**src/rtl/layer3_mac_accum.sv**
```systemverilog
// layer3_mac_accum
// Signed multiply-accumulate stage that sits behind the layer-3 controller.
// Each issued term is one pixel/weight pair. The stage sums the products of an
// output group, rescales the sum, clamps it and writes one word to BRAM2.
// Pipeline: D (read-latency delay line) -> P (multiply) -> A (accumulate/write).
// One term is accepted every cycle and no bubble is needed between groups.
//
// Optional build macro: LAYER3_RELU_EN
//   defined   : output clamp range is [0, 2^(DW-1)-1], so ReLU is fused in
//   undefined : output clamp range is [-2^(DW-1), 2^(DW-1)-1]
module layer3_mac_accum #(
    parameter int DW     = 8,
    parameter int ACC_W  = 24,
    parameter int FRAC   = 4,
    parameter int RD_LAT = 1
) (
    input  logic          clk,
    input  logic          rst,
    input  logic          in_valid,
    input  logic          WE_2,
    input  logic [9:0]    BRAM2_addr,
    input  logic [DW-1:0] pixel_in,
    input  logic [DW-1:0] weight_in,
    output logic [DW-1:0] BRAM2_din,
    output logic          BRAM2_we,
    output logic [9:0]    BRAM2_waddr,
    output logic [9:0]    write_count,
    output logic          busy
);

    // The accumulator gets one guard bit so that an overflow can be seen
    // before it is saturated back into ACC_W bits.
    localparam int SW = ACC_W + 1;
    localparam int PW = 2 * DW;

    localparam logic signed [ACC_W-1:0] ACC_MAX = {1'b0, {(ACC_W-1){1'b1}}};
    localparam logic signed [ACC_W-1:0] ACC_MIN = {1'b1, {(ACC_W-1){1'b0}}};

    // Output clamp bounds, expressed at accumulator width for comparison.
    localparam logic signed [ACC_W-1:0] OUT_MAX =
        {{(ACC_W-DW+1){1'b0}}, {(DW-1){1'b1}}};
`ifdef LAYER3_RELU_EN
    localparam logic signed [ACC_W-1:0] OUT_MIN = '0;
`else
    localparam logic signed [ACC_W-1:0] OUT_MIN =
        {{(ACC_W-DW+1){1'b1}}, {(DW-1){1'b0}}};
`endif

    // Stage D: control bits travel through RD_LAT registers.
    logic [RD_LAT-1:0] d_valid;
    logic [RD_LAT-1:0] d_last;
    logic [9:0]        d_addr [RD_LAT];

    logic              dv;
    logic              dl;
    logic [9:0]        da;

    // Stage P: registered product and the flags carried alongside it.
    logic              p_valid;
    logic              p_last;
    logic [9:0]        p_addr;
    logic signed [PW-1:0] prod;

    // Stage A: running sum and the flag that says a new group begins next.
    logic signed [ACC_W-1:0] acc;
    logic                    first_flag;

    // Combinational accumulate, saturate, rescale and clamp.
    logic signed [SW-1:0]    base_ext;
    logic signed [SW-1:0]    prod_ext;
    logic signed [SW-1:0]    sum_wide;
    logic signed [ACC_W-1:0] sum_sat;
    logic signed [ACC_W-1:0] shifted;
    logic [DW-1:0]           clamped;

    // Delay line, so the control bits line up with the memory read data.
    always_ff @(posedge clk or negedge rst) begin
        if (!rst) begin
            d_valid <= '0;
            d_last  <= '0;
            for (int i = 0; i < RD_LAT; i++) begin
                d_addr[i] <= '0;
            end
        end else begin
            d_valid[0] <= in_valid;
            d_last[0]  <= WE_2;
            d_addr[0]  <= BRAM2_addr;
            for (int i = 1; i < RD_LAT; i++) begin
                d_valid[i] <= d_valid[i-1];
                d_last[i]  <= d_last[i-1];
                d_addr[i]  <= d_addr[i-1];
            end
        end
    end

    assign dv = d_valid[RD_LAT-1];
    assign dl = d_last[RD_LAT-1];
    assign da = d_addr[RD_LAT-1];

    // Multiply stage. An empty slot leaves the product and flags untouched.
    always_ff @(posedge clk or negedge rst) begin
        if (!rst) begin
            p_valid <= 1'b0;
            p_last  <= 1'b0;
            p_addr  <= '0;
            prod    <= '0;
        end else begin
            p_valid <= dv;
            if (dv) begin
                p_last <= dl;
                p_addr <= da;
                prod   <= $signed(pixel_in) * $signed(weight_in);
            end
        end
    end

    // Add the product to the running sum, or to zero on the first term of
    // a group, then saturate to the accumulator range instead of wrapping.
    always_comb begin
        base_ext = '0;
        if (!first_flag) begin
            base_ext = {acc[ACC_W-1], acc};
        end
        prod_ext = {{(SW-PW){prod[PW-1]}}, prod};
        sum_wide = base_ext + prod_ext;
        sum_sat  = sum_wide[ACC_W-1:0];
        if (sum_wide[SW-1] != sum_wide[SW-2]) begin
            sum_sat = sum_wide[SW-1] ? ACC_MIN : ACC_MAX;
        end
    end

    // Rescale the saturated sum and clamp it into the output word range.
    always_comb begin
        shifted = sum_sat >>> FRAC;
        clamped = shifted[DW-1:0];
        if (shifted > OUT_MAX) begin
            clamped = OUT_MAX[DW-1:0];
        end else if (shifted < OUT_MIN) begin
            clamped = OUT_MIN[DW-1:0];
        end
    end

    // Accumulator update and the BRAM2 write that closes a group.
    always_ff @(posedge clk or negedge rst) begin
        if (!rst) begin
            acc         <= '0;
            first_flag  <= 1'b1;
            BRAM2_we    <= 1'b0;
            BRAM2_din   <= '0;
            BRAM2_waddr <= '0;
            write_count <= '0;
        end else begin
            BRAM2_we <= 1'b0;
            if (p_valid) begin
                acc        <= sum_sat;
                first_flag <= p_last;
                if (p_last) begin
                    BRAM2_we    <= 1'b1;
                    BRAM2_waddr <= p_addr;
                    BRAM2_din   <= clamped;
                    write_count <= write_count + 10'd1;
                end
            end
        end
    end

    assign busy = (|d_valid) | p_valid;

endmodule

```
**config.mk**
```make
export PLATFORM = ihp-sg13g2
export DESIGN_NAME = layer3_mac_accum
export DESIGN_NICKNAME = d
export VERILOG_FILES = /design/src/rtl/layer3_mac_accum.sv
export SDC_FILE = /design/constraint.sdc
export NUM_CORES = 1
export LEC_CHECK = 0
export BUFFER_PORTS_ARGS = -buffer_cell sg13g2_buf_2
export CAP_MARGIN = 15
export CORE_MARGIN = 35
export CORE_UTILIZATION = 45
export DETAILED_ROUTE_END_ITERATION = 16
export GPL_ROUTABILITY_DRIVEN = 0
export GPL_TIMING_DRIVEN = 0
export PLACE_DENSITY = 0.71
export SYNTH_ARGS = -nofsm -noshare
export SYNTH_HDL_FRONTEND = slang
export SYNTH_SLANG_ARGS = --single-unit
```
**constraint.sdc**
```tcl
create_clock -name clk -period 5.5 [get_ports clk]
set_clock_uncertainty 0.1 [all_clocks]
set_input_delay 0.55 -clock clk [delete_from_list [all_inputs] [get_ports clk]]
set_output_delay 0.55 -clock clk [all_outputs]
set_load 0.005 [all_outputs]
```
==> metrics.cfg, run 1 <==
[setup_path]
arrival_ns=3.99
worstSetupEndpointType=register
critPathTopFamily=simple AND/OR/NAND/NOR gates
critPathBufInv=7
startpoint_type=input pin
slowest_stage=nand4_1
cpPeakStageDelay_ns=0.22
cp_max_fo=8
crit_type=input pin to register
cp.required_ns=5.57

[logic_synthesis]
syn_inst=1173
avgSynthCellArea_um2=13.1
syn-num-nets=1203
synth_cell_types=31
syn_area_mm2=0.0153
ys_seq_area_share_pct=30.1
ys_warn_count=1
ys_ff_latch=94

[sta]
rsz0062_at_grt=no
tightest_slew_ns=0.436
finalSetupViolCount=0
drv_fanout=1
final-max-slew-violation-count=0
fin_tns_setup_ns=0
hold_viol=0
post-route-period-util_pct=71.3
fin_crit_ns=3.92
fmax_ghz=0.255
relSlewSlack_pct=82.6

[drt]
finalWirelength_um=32300
wl_metal2_um=17400
routedWlPerCell_um=24.7
ant_nets=0
dr_wl_metal4_um=1220
num_vias=8260
viasPerCell=6.31
dr_wl_metal3_um=13700
first_pass_iters=5
drc=0
drt-initial-drc-count=442

[final_layout]
diodes=0
fin_nets=1338
syn2layout_area_growth_pct=11.0
drive_gt1_share_pct=7.34

[power]
vdd_drop_max_mv=9.77
leakagePower_uw=1.11
power_density_mw_per_mm2=214
p_total_uw=3640

[die]
die_h_um=255
taps=0
initial_core_util_pct=45.8
die_area_mm2=0.0648
die_w_um=255
io_pins=60
core_mm2=0.0334
row_count=48

[clock_network]
cts.repair.resized=0
cts_hold_buf=0
numCtsBuffers=17
clk_pin_slew_ns=0.03
cts.path.max_buffers=2
post-cts-setup-buffers=0
clock_latency_ns=0.30
root_buffer=buf_8
h-tree-depth=4
cts_tree=built
clock_sinks=94

[status]
outcome=finished with violations
violations=fanout limit

[global_routing]
busiest_layer=Metal2
grt_max_degree=17
use_metal3_pct=9.87
metal2_usage_pct=16.7
grt_pass1_wl_um=51000
grt_pass1_vias=8007
antenna_found_initial=0
track_usage_pct=6.50
grt.metal4_usage_pct=0.0917
grt_overflow_total=0

[min_path]
hp-class=register to register

[run]
drv_cap=0

[placement]
place_hpwl_um=26200
port_buffers=45

-- worst paths after layout --
check	from	end	slack [ns]	cells past startpoint
worst min register to register	d_valid	p_valid	0.10	0
min in group asynchronous	rst	prod[4]	0.62	2
worst min-delay path	d_valid	p_valid	0.10	0
worst max register to register	acc[0]	acc[15]	2.09	23
worst max-delay path	pixel_in[2]	prod[13]	1.58	26
max in group asynchronous	rst	acc[13]	4.10	4
-- cells in the mapped netlist --
| library cell | instances | area share, % |
|---|---|---|
| nand4_1 | 14 | 0.99 |
| inv_1 | 33 | 1.2 |
| nand2_1 | 146 | 6.9 |
| dfrbpq_1 | 94 | 30 |
| nand2b_1 | 26 | 1.5 |
| and2_1 | 50 | 3.0 |
| nand2_2 | 4 | 0.28 |
| a22oi_1 | 29 | 2.1 |
| a21o_1 | 18 | 1.5 |
| xor2_1 | 38 | 3.6 |
| nor2_1 | 106 | 5.0 |
| or2_1 | 27 | 1.6 |
| xnor2_1 | 104 | 9.9 |
| nor3_1 | 18 | 1.1 |
| or4_1 | 3 | 0.28 |
| a221oi_1 | 11 | 1.0 |
| or3_1 | 5 | 0.41 |
| mux2_1 | 38 | 4.5 |
| buf_4 | 7 | 0.66 |
| nand3b_1 | 7 | 0.58 |
| nor2b_1 | 19 | 1.1 |
| and4_1 | 2 | 0.19 |
| buf_2 | 12 | 0.71 |
| buf_8 | 8 | 1.2 |
| nor4_1 | 14 | 0.99 |
| and3_1 | 10 | 0.83 |
| nand3_1 | 29 | 1.7 |
| o21ai_1 | 110 | 6.5 |
| nor3_2 | 3 | 0.32 |
| buf_1 | 73 | 3.5 |
| a21oi_1 | 115 | 6.8 |
-- layout make-up --
class	instances	area, µm²
plain buffers	100	929
clock buffers	17	749
clock inverters	2	10.9
fillers	2004	16400
inverters	33	180
multi-input cells	946	9610
flip-flops and latches	94	4600
repair buffers	116	924
-- per-stage QoR --
step                util, %  hold WS (ns)  cells  cell area, µm²  worst slack (ns)
floorplan                 -        0.0911   1173           15300              2.17
global placement       47.0        0.0932   1218           15700              1.76
detailed placement     48.6        0.0978   1289           16200              1.31
CTS                    50.8        0.0977   1308           17000              1.61
global route           50.8        0.0977   1308           17000              1.32
finish                 50.8         0.102   1308           17000              1.58
-- routing by layer --
metal / vias to the layer above / share of wire (%)
Metal1: 4297 / -
Metal5: - / 0.20
Metal3: 233 / 42
Metal2: 3720 / 54
Metal4: 10 / 3.8
-- state kept, by name (all words and copies together), names as in the netlist, 8 cells and up --
signal and cells:
BRAM2_din 8, BRAM2_waddr 10, acc 24, d_addr 10, p_addr 10, prod 16
write_count 10
-- power by group --
part	switching (µW)	internal [µW]
combinational	949	745
clock	207	436
sequential	89.9	1210
total	1250	2390
-- cell families (layout without fill, tap and decap cells) --
logic type	Yosys count	after routing	synth area share, %
AND/OR/NAND/NOR	483	483	26.8
AO/OA/AOI/OAI	283	283	17.9
XOR/XNOR	142	142	13.5
buffers and inverters	133	268	7.24
flip-flops	94	94	30.1
multiplexers	38	38	4.50
-- cells in the final DEF, fill, tap and decap left out, types with 26 or more instances in the layout --
cell / instances
mux2_1: 38
nor2_1: 106
buf_1: 144
a21oi_1: 115
nand2_1: 146
o21ai_1: 110
dfrbpq_1: 94
xor2_1: 38
nand2b_1: 26
inv_1: 35
xnor2_1: 104
nand3_1: 29
and2_1: 50
or2_1: 27
a22oi_1: 29
buf_2: 57
Power figures use the tool's default switching activity.
==> run 2, diff against run 1 <==
--- a/config.mk
+++ b/config.mk
@@ -12,7 +12,7 @@
 export DETAILED_ROUTE_END_ITERATION = 16
 export GPL_ROUTABILITY_DRIVEN = 0
 export GPL_TIMING_DRIVEN = 0
-export PLACE_DENSITY = 0.71
+export PLACE_DENSITY = 0.74
 export SYNTH_ARGS = -nofsm -noshare
 export SYNTH_HDL_FRONTEND = slang
 export SYNTH_SLANG_ARGS = --single-unit
==> constraint.sdc (replaced) <==
create_clock -name clk -period 3.6 [get_ports clk]
set_clock_uncertainty 0.1 [all_clocks]
set_input_delay 0.36 -clock clk [delete_from_list [all_inputs] [get_ports clk]]
set_output_delay 0.36 -clock clk [all_outputs]
set_load 0.005 [all_outputs]
==> metrics.cfg, run 2 (synthesized netlist as in run 1, its figures left out) <==
[status]
outcome=finished with violations
violations=fanout limit

[min_path]
hp-class=input pin to register

[drt]
routedWlPerCell_um=24.9  ; +0.83%
drc=0  ; unchanged
num_vias=8501  ; +2.9%
drt-initial-drc-count=535  ; +21%
finalWirelength_um=33400  ; +3.2%
ant_nets=0  ; unchanged
first_pass_iters=4  ; -1
viasPerCell=6.35  ; +0.53%

[final_layout]
reg_top3=acc (24), prod (16)
final_common_cell=buf_1
final_core_util_pct=52.0  ; +1.1 points
layout_common_cells=152 x buf_1, 143 x nand2_1, 113 x a21oi_1, 110 x o21ai_1, 105 x nor2_1
largest_reg_flops=24  ; unchanged
diodes=0  ; unchanged
drive_gt1_share_pct=9.78  ; +2.4 points
fin_nets=1369  ; +2.3%
finalNonFillerCells=1339  ; +2.4%
syn2layout_area_growth_pct=13.4
regMostFlops=acc

[sta]
relSlewSlack_pct=88.0  ; +5.3 points
drv_fanout=1  ; unchanged
post-route-period-util_pct=94.6
hold_viol=0  ; unchanged
fin_crit_ns=3.41
finalSetupViolCount=0  ; unchanged
tightest_slew_ns=0.302  ; -0.134 ns
final-max-slew-violation-count=0  ; unchanged
fmax_ghz=0.294

[run]
drv_cap=0  ; unchanged

[clock_network]
cts_hold_buf=0  ; unchanged
cts_tree=built
numCtsBuffers=17  ; unchanged
clk_pin_slew_ns=0.03  ; about the same
clock_latency_ns=0.30  ; about the same
h-tree-depth=4  ; unchanged
cts.path.max_buffers=2  ; unchanged
clock_sinks=94  ; unchanged
root_buffer=buf_8

[setup_path]
arrival_ns=3.48  ; -0.51 ns
startpoint_type=input pin
cpPeakStageDelay_ns=0.23  ; about the same
crit_type=input pin to register
critPathTopFamily=compound AO/OA/AOI/OAI gates
cp.required_ns=3.67  ; -1.90 ns
cp_max_fo=8  ; unchanged
slowest_stage=a221oi_1
critPathBufInv=7  ; unchanged
worstSetupEndpointType=register

[die]
die_w_um=255  ; unchanged
die_h_um=255  ; unchanged
die_area_mm2=0.0648  ; unchanged
io_pins=60  ; unchanged
row_count=48  ; unchanged
core_mm2=0.0334  ; unchanged
taps=0  ; unchanged
initial_core_util_pct=45.8  ; unchanged

[global_routing]
track_usage_pct=6.58  ; +0.076 points
grt_pass1_wl_um=51700  ; +1.4%
grt_pass1_vias=8013  ; +0.075%
grt_overflow_total=0  ; unchanged
antenna_found_initial=0  ; unchanged
grt_max_degree=17  ; unchanged

[placement]
place_hpwl_um=26400  ; +0.43%
place_inst=1289  ; unchanged
port_buffers=45  ; unchanged

[power]
vdd_drop_max_mv=3.82  ; -61%
power_density_mw_per_mm2=326  ; +53%
leakagePower_uw=1.10  ; -1.0%

## run 2: cell type report
class	count	area, µm²
clock buffers	17	749
multi-input cells	946	9680
fillers	1963	16100
clock inverters	2	10.9
plain buffers	98	918
inverters	33	183
flip-flops and latches	94	4600
repair buffers	149	1230
## run 2: metrics by stage
step,setup TNS (ns),hold slack [ns],power (µW),setup WS [ns],cell area [µm²]
2_1_floorplan,0,0.0911,3940,0.457,15300
3_3_place_gp,0,0.0942,4430,0.0580,15700
3_5_place_dp,-1.25,0.0928,4560,-0.361,16200
4_1_cts,0,0.0261,5560,0.0104,17000
5_1_grt,-0.0243,0.00539,6040,-0.0243,17400
6_report,0,0.0476,5670,0.194,17400
## run 2: final timing paths
| kind | cells past startpoint | slack, ns | startpoint | end |
|---|---|---|---|---|
| min reg2reg | 0 | 0.10 | d_valid | p_valid |
| min in group asynchronous | 2 | 0.33 | rst | acc[7] |
| min | 1 | 0.05 | BRAM2_addr[6] | d_addr[6] |
| max reg2reg | 23 | 0.25 | acc[0] | BRAM2_din[0] |
| max in group asynchronous | 4 | 2.43 | rst | acc[2] |
| max | 26 | 0.19 | pixel_in[2] | prod[13] |
## run 2: metal layers
| metal | part of all wire, % | wire [µm] | global-route usage, % | vias up |
|---|---|---|---|---|
| Metal4 | 6.3 | 2120 | 0.203 | 8 |
| Metal5 | 0.18 | 60 | 0 | - |
| Metal1 | - | - | - | 4355 |
| Metal3 | 40 | 13300 | 9.56 | 326 |
| Metal2 | 54 | 17900 | 17.4 | 3812 |
## run 2: report_power, final
| part | switching, µW | internal [µW] | total, µW |
|---|---|---|---|
| registers | 143 | 1840 | 1990 |
| clock network | 307 | 666 | 974 |
| logic | 1510 | 1200 | 2710 |
## run 2: timing repair
item	in CTS	in global routing
setup buffers	2	31
pin swaps	3	27
gates resized for setup	1	36
setup endpoints to repair	3	22
## run 2: worst register-to-register path, delay by kind of cell (launching register included)
kind                   cells  stage delay (ns)
AO/OA/AOI/OAI             12             1.59
flip-flops                 1             0.17
AND/OR/NAND/NOR            7             0.88
buffers and inverters      4             0.47
==> run 3, diff against run 2 <==
--- a/config.mk
+++ b/config.mk
@@ -7,6 +7,7 @@
 export LEC_CHECK = 0
 export BUFFER_PORTS_ARGS = -buffer_cell sg13g2_buf_2
 export CAP_MARGIN = 15
+export CORE_ASPECT_RATIO = 1.1
 export CORE_MARGIN = 35
 export CORE_UTILIZATION = 45
 export DETAILED_ROUTE_END_ITERATION = 16
==> metrics.cfg, run 3 (synthesized netlist as in run 1, its figures left out) <==
[drt]
num_vias=8367  ; -1.6%
first_pass_iters=4  ; unchanged
viasPerCell=6.29  ; -0.91%
finalWirelength_um=32200  ; -3.5%
ant_nets=0  ; unchanged
drc=0  ; unchanged
drt-initial-drc-count=556  ; +3.9%
routedWlPerCell_um=24.2  ; -2.8%

[global_routing]
grt_pass1_vias=8005  ; -0.10%
antenna_found_initial=0  ; unchanged
track_usage_pct=6.40  ; -0.18 points
grt_overflow_total=0  ; unchanged
busiest_layer=Metal2
metal2_usage_pct=16.7  ; -0.66 points
grt.metal4_usage_pct=0.199  ; -0.0042 points
use_metal3_pct=9.49  ; -0.062 points
grt_max_degree=17  ; unchanged
grt_pass1_wl_um=50700  ; -1.9%

[setup_path]
critPathTopFamily=compound AO/OA/AOI/OAI gates
cp_max_fo=8  ; unchanged
critPathLaunch=pixel_in[2]
rr_startpoint=acc[0]
crit_path_end=prod[13]
cpPeakStageDelay_ns=0.23  ; about the same
path_depth=26  ; unchanged
reg2reg_depth=24  ; +4.3%
startpoint_type=input pin
arrival_ns=3.46  ; -0.02 ns
timing.rr.end=BRAM2_din[0]
slowest_stage=a221oi_1
critPathBufInv=7  ; unchanged
crit_type=input pin to register
cp.required_ns=3.67  ; about the same
r2r_slack_ns=0.24  ; about the same
worstSetupEndpointType=register

[final_layout]
diodes=0  ; unchanged
final_common_cell=buf_1
finalNonFillerCells=1330  ; -0.67%
syn2layout_area_growth_pct=12.7
layout_common_cells=149 x buf_1, 144 x nand2_1, 113 x a21oi_1, 110 x o21ai_1, 106 x nor2_1
reg_top3=acc (24), prod (16)
fillers=1942  ; -1.1%
regMostFlops=acc
drive_gt1_share_pct=8.87  ; -0.91 points
fin_nets=1360  ; -0.66%
final_core_util_pct=52.0  ; +0.052 points
largest_reg_flops=24  ; unchanged

[die]
die_h_um=264  ; +3.5%
row_count=50  ; +4.2%
initial_core_util_pct=46.1  ; +0.33 points
core_mm2=0.0332  ; -0.72%
die_w_um=246  ; -3.4%
taps=0  ; unchanged
die_area_mm2=0.0648  ; about the same
io_pins=60  ; unchanged

[placement]
place_inst=1289  ; unchanged
place_hpwl_um=25900  ; -1.9%
port_buffers=45  ; unchanged

[min_path]
hp-class=input pin to register

[clock_network]
clock_sinks=94  ; unchanged
numCtsBuffers=17  ; unchanged
clock_latency_ns=0.29  ; about the same
h-tree-depth=4  ; unchanged
cts.path.max_buffers=2  ; unchanged
root_buffer=buf_8
cts_tree=built
clk_pin_slew_ns=0.03  ; about the same

[sta]
fin_tns_setup_ns=0  ; unchanged
post-route-period-util_pct=94.2  ; -0.37 points
finalSetupViolCount=0  ; unchanged
final-max-slew-violation-count=0  ; unchanged
hold_viol=0  ; unchanged
tightest_slew_ns=0.452  ; +0.151 ns
fin_crit_ns=3.39  ; -0.0134 ns
rsz0062_at_grt=yes
drv_fanout=1  ; unchanged
fmax_ghz=0.295  ; +0.40%
relSlewSlack_pct=82.0  ; -6.0 points

[power]
power_density_mw_per_mm2=325  ; -0.43%
vdd_drop_max_mv=10.6  ; +180%
leakagePower_uw=1.09  ; -1.1%

[status]
outcome=finished with violations
violations=fanout limit

[run]
drv_cap=0  ; unchanged

[run 3: worst min-delay path by stage]
stage,cells after the start,end,startpoint,slack (ns)
5_1_grt,1,d_addr[0],BRAM2_addr[0],0.02
3_3_place_gp,0,p_valid,d_valid,0.09
6_report,1,d_addr[4],BRAM2_addr[4],0.05
3_5_place_dp,0,p_valid,d_valid,0.1
2_1_floorplan,0,p_valid,d_valid,0.09
4_1_cts,1,d_addr[4],BRAM2_addr[4],0.03
[run 3: power breakdown]
| part | switching [µW] | internal, µW | total, µW |
|---|---|---|---|
| Combinational | 1460 | 1190 | 2650 |
| Clock | 312 | 666 | 979 |
| Sequential | 140 | 1840 | 1980 |
[run 3: area by class of cell]
class / instances / area (µm²) / share of cell area (%)
plain buffers: 100 / 929 / 5.38
clock buffers: 17 / 749 / 4.34
clock inverters: 2 / 10.9 / 0.0630
inverters: 33 / 180 / 1.04
multi-input cells: 946 / 9640 / 55.8
flip-flops and latches: 94 / 4600 / 26.7
repair buffers: 138 / 1160 / 6.71
[run 3: what timing repair did]
item,4_1_cts,5_1_grt
setup buffers,2,20
gates resized for setup,1,25
endpoints found under the setup margin,4,21
hold buffers,0,0
pin swaps,3,23
endpoints found under the hold margin,0,0
[run 3: stage by stage]
stage	worst slack, ns	hold slack [ns]	power (µW)	area [µm²]
after global placement	0.0675	0.0939	4400	15700
after CTS	0.0538	0.0261	5540	17000
final	0.207	0.0495	5610	17300
after global routing	-0.0423	0.0153	5970	17300
after detailed placement	-0.448	0.0978	4530	16200
after floorplan	0.457	0.0911	3940	15300
[run 3: worst register-to-register path: stages (launching register included)]
cell and delay (ns):
dfrbpq_1 0.17, buf_1 0.12, a21o_1 0.13, a21oi_1 0.09, o21ai_1 0.21, a221oi_1 0.13, o21ai_1 0.12, and3_1 0.13
buf_1 0.12, and2_1 0.11, a21o_1 0.07, buf_1 0.11, nand3_1 0.12, a21oi_2 0.16, o21ai_1 0.08, buf_1 0.14
or2_1 0.13, buf_1 0.11, a21o_1 0.13, nand3_1 0.05, o21ai_1 0.12, nor4_1 0.21, a21o_1 0.16, buf_1 0.15
a22oi_1 0.08
[run 3: metal layers]
metal / vias to the layer above / wire length, µm
Metal1: 4333 / -
Metal2: 3740 / 17400
Metal3: 291 / 13000
Metal4: 3 / 1790
Metal5: - / 23
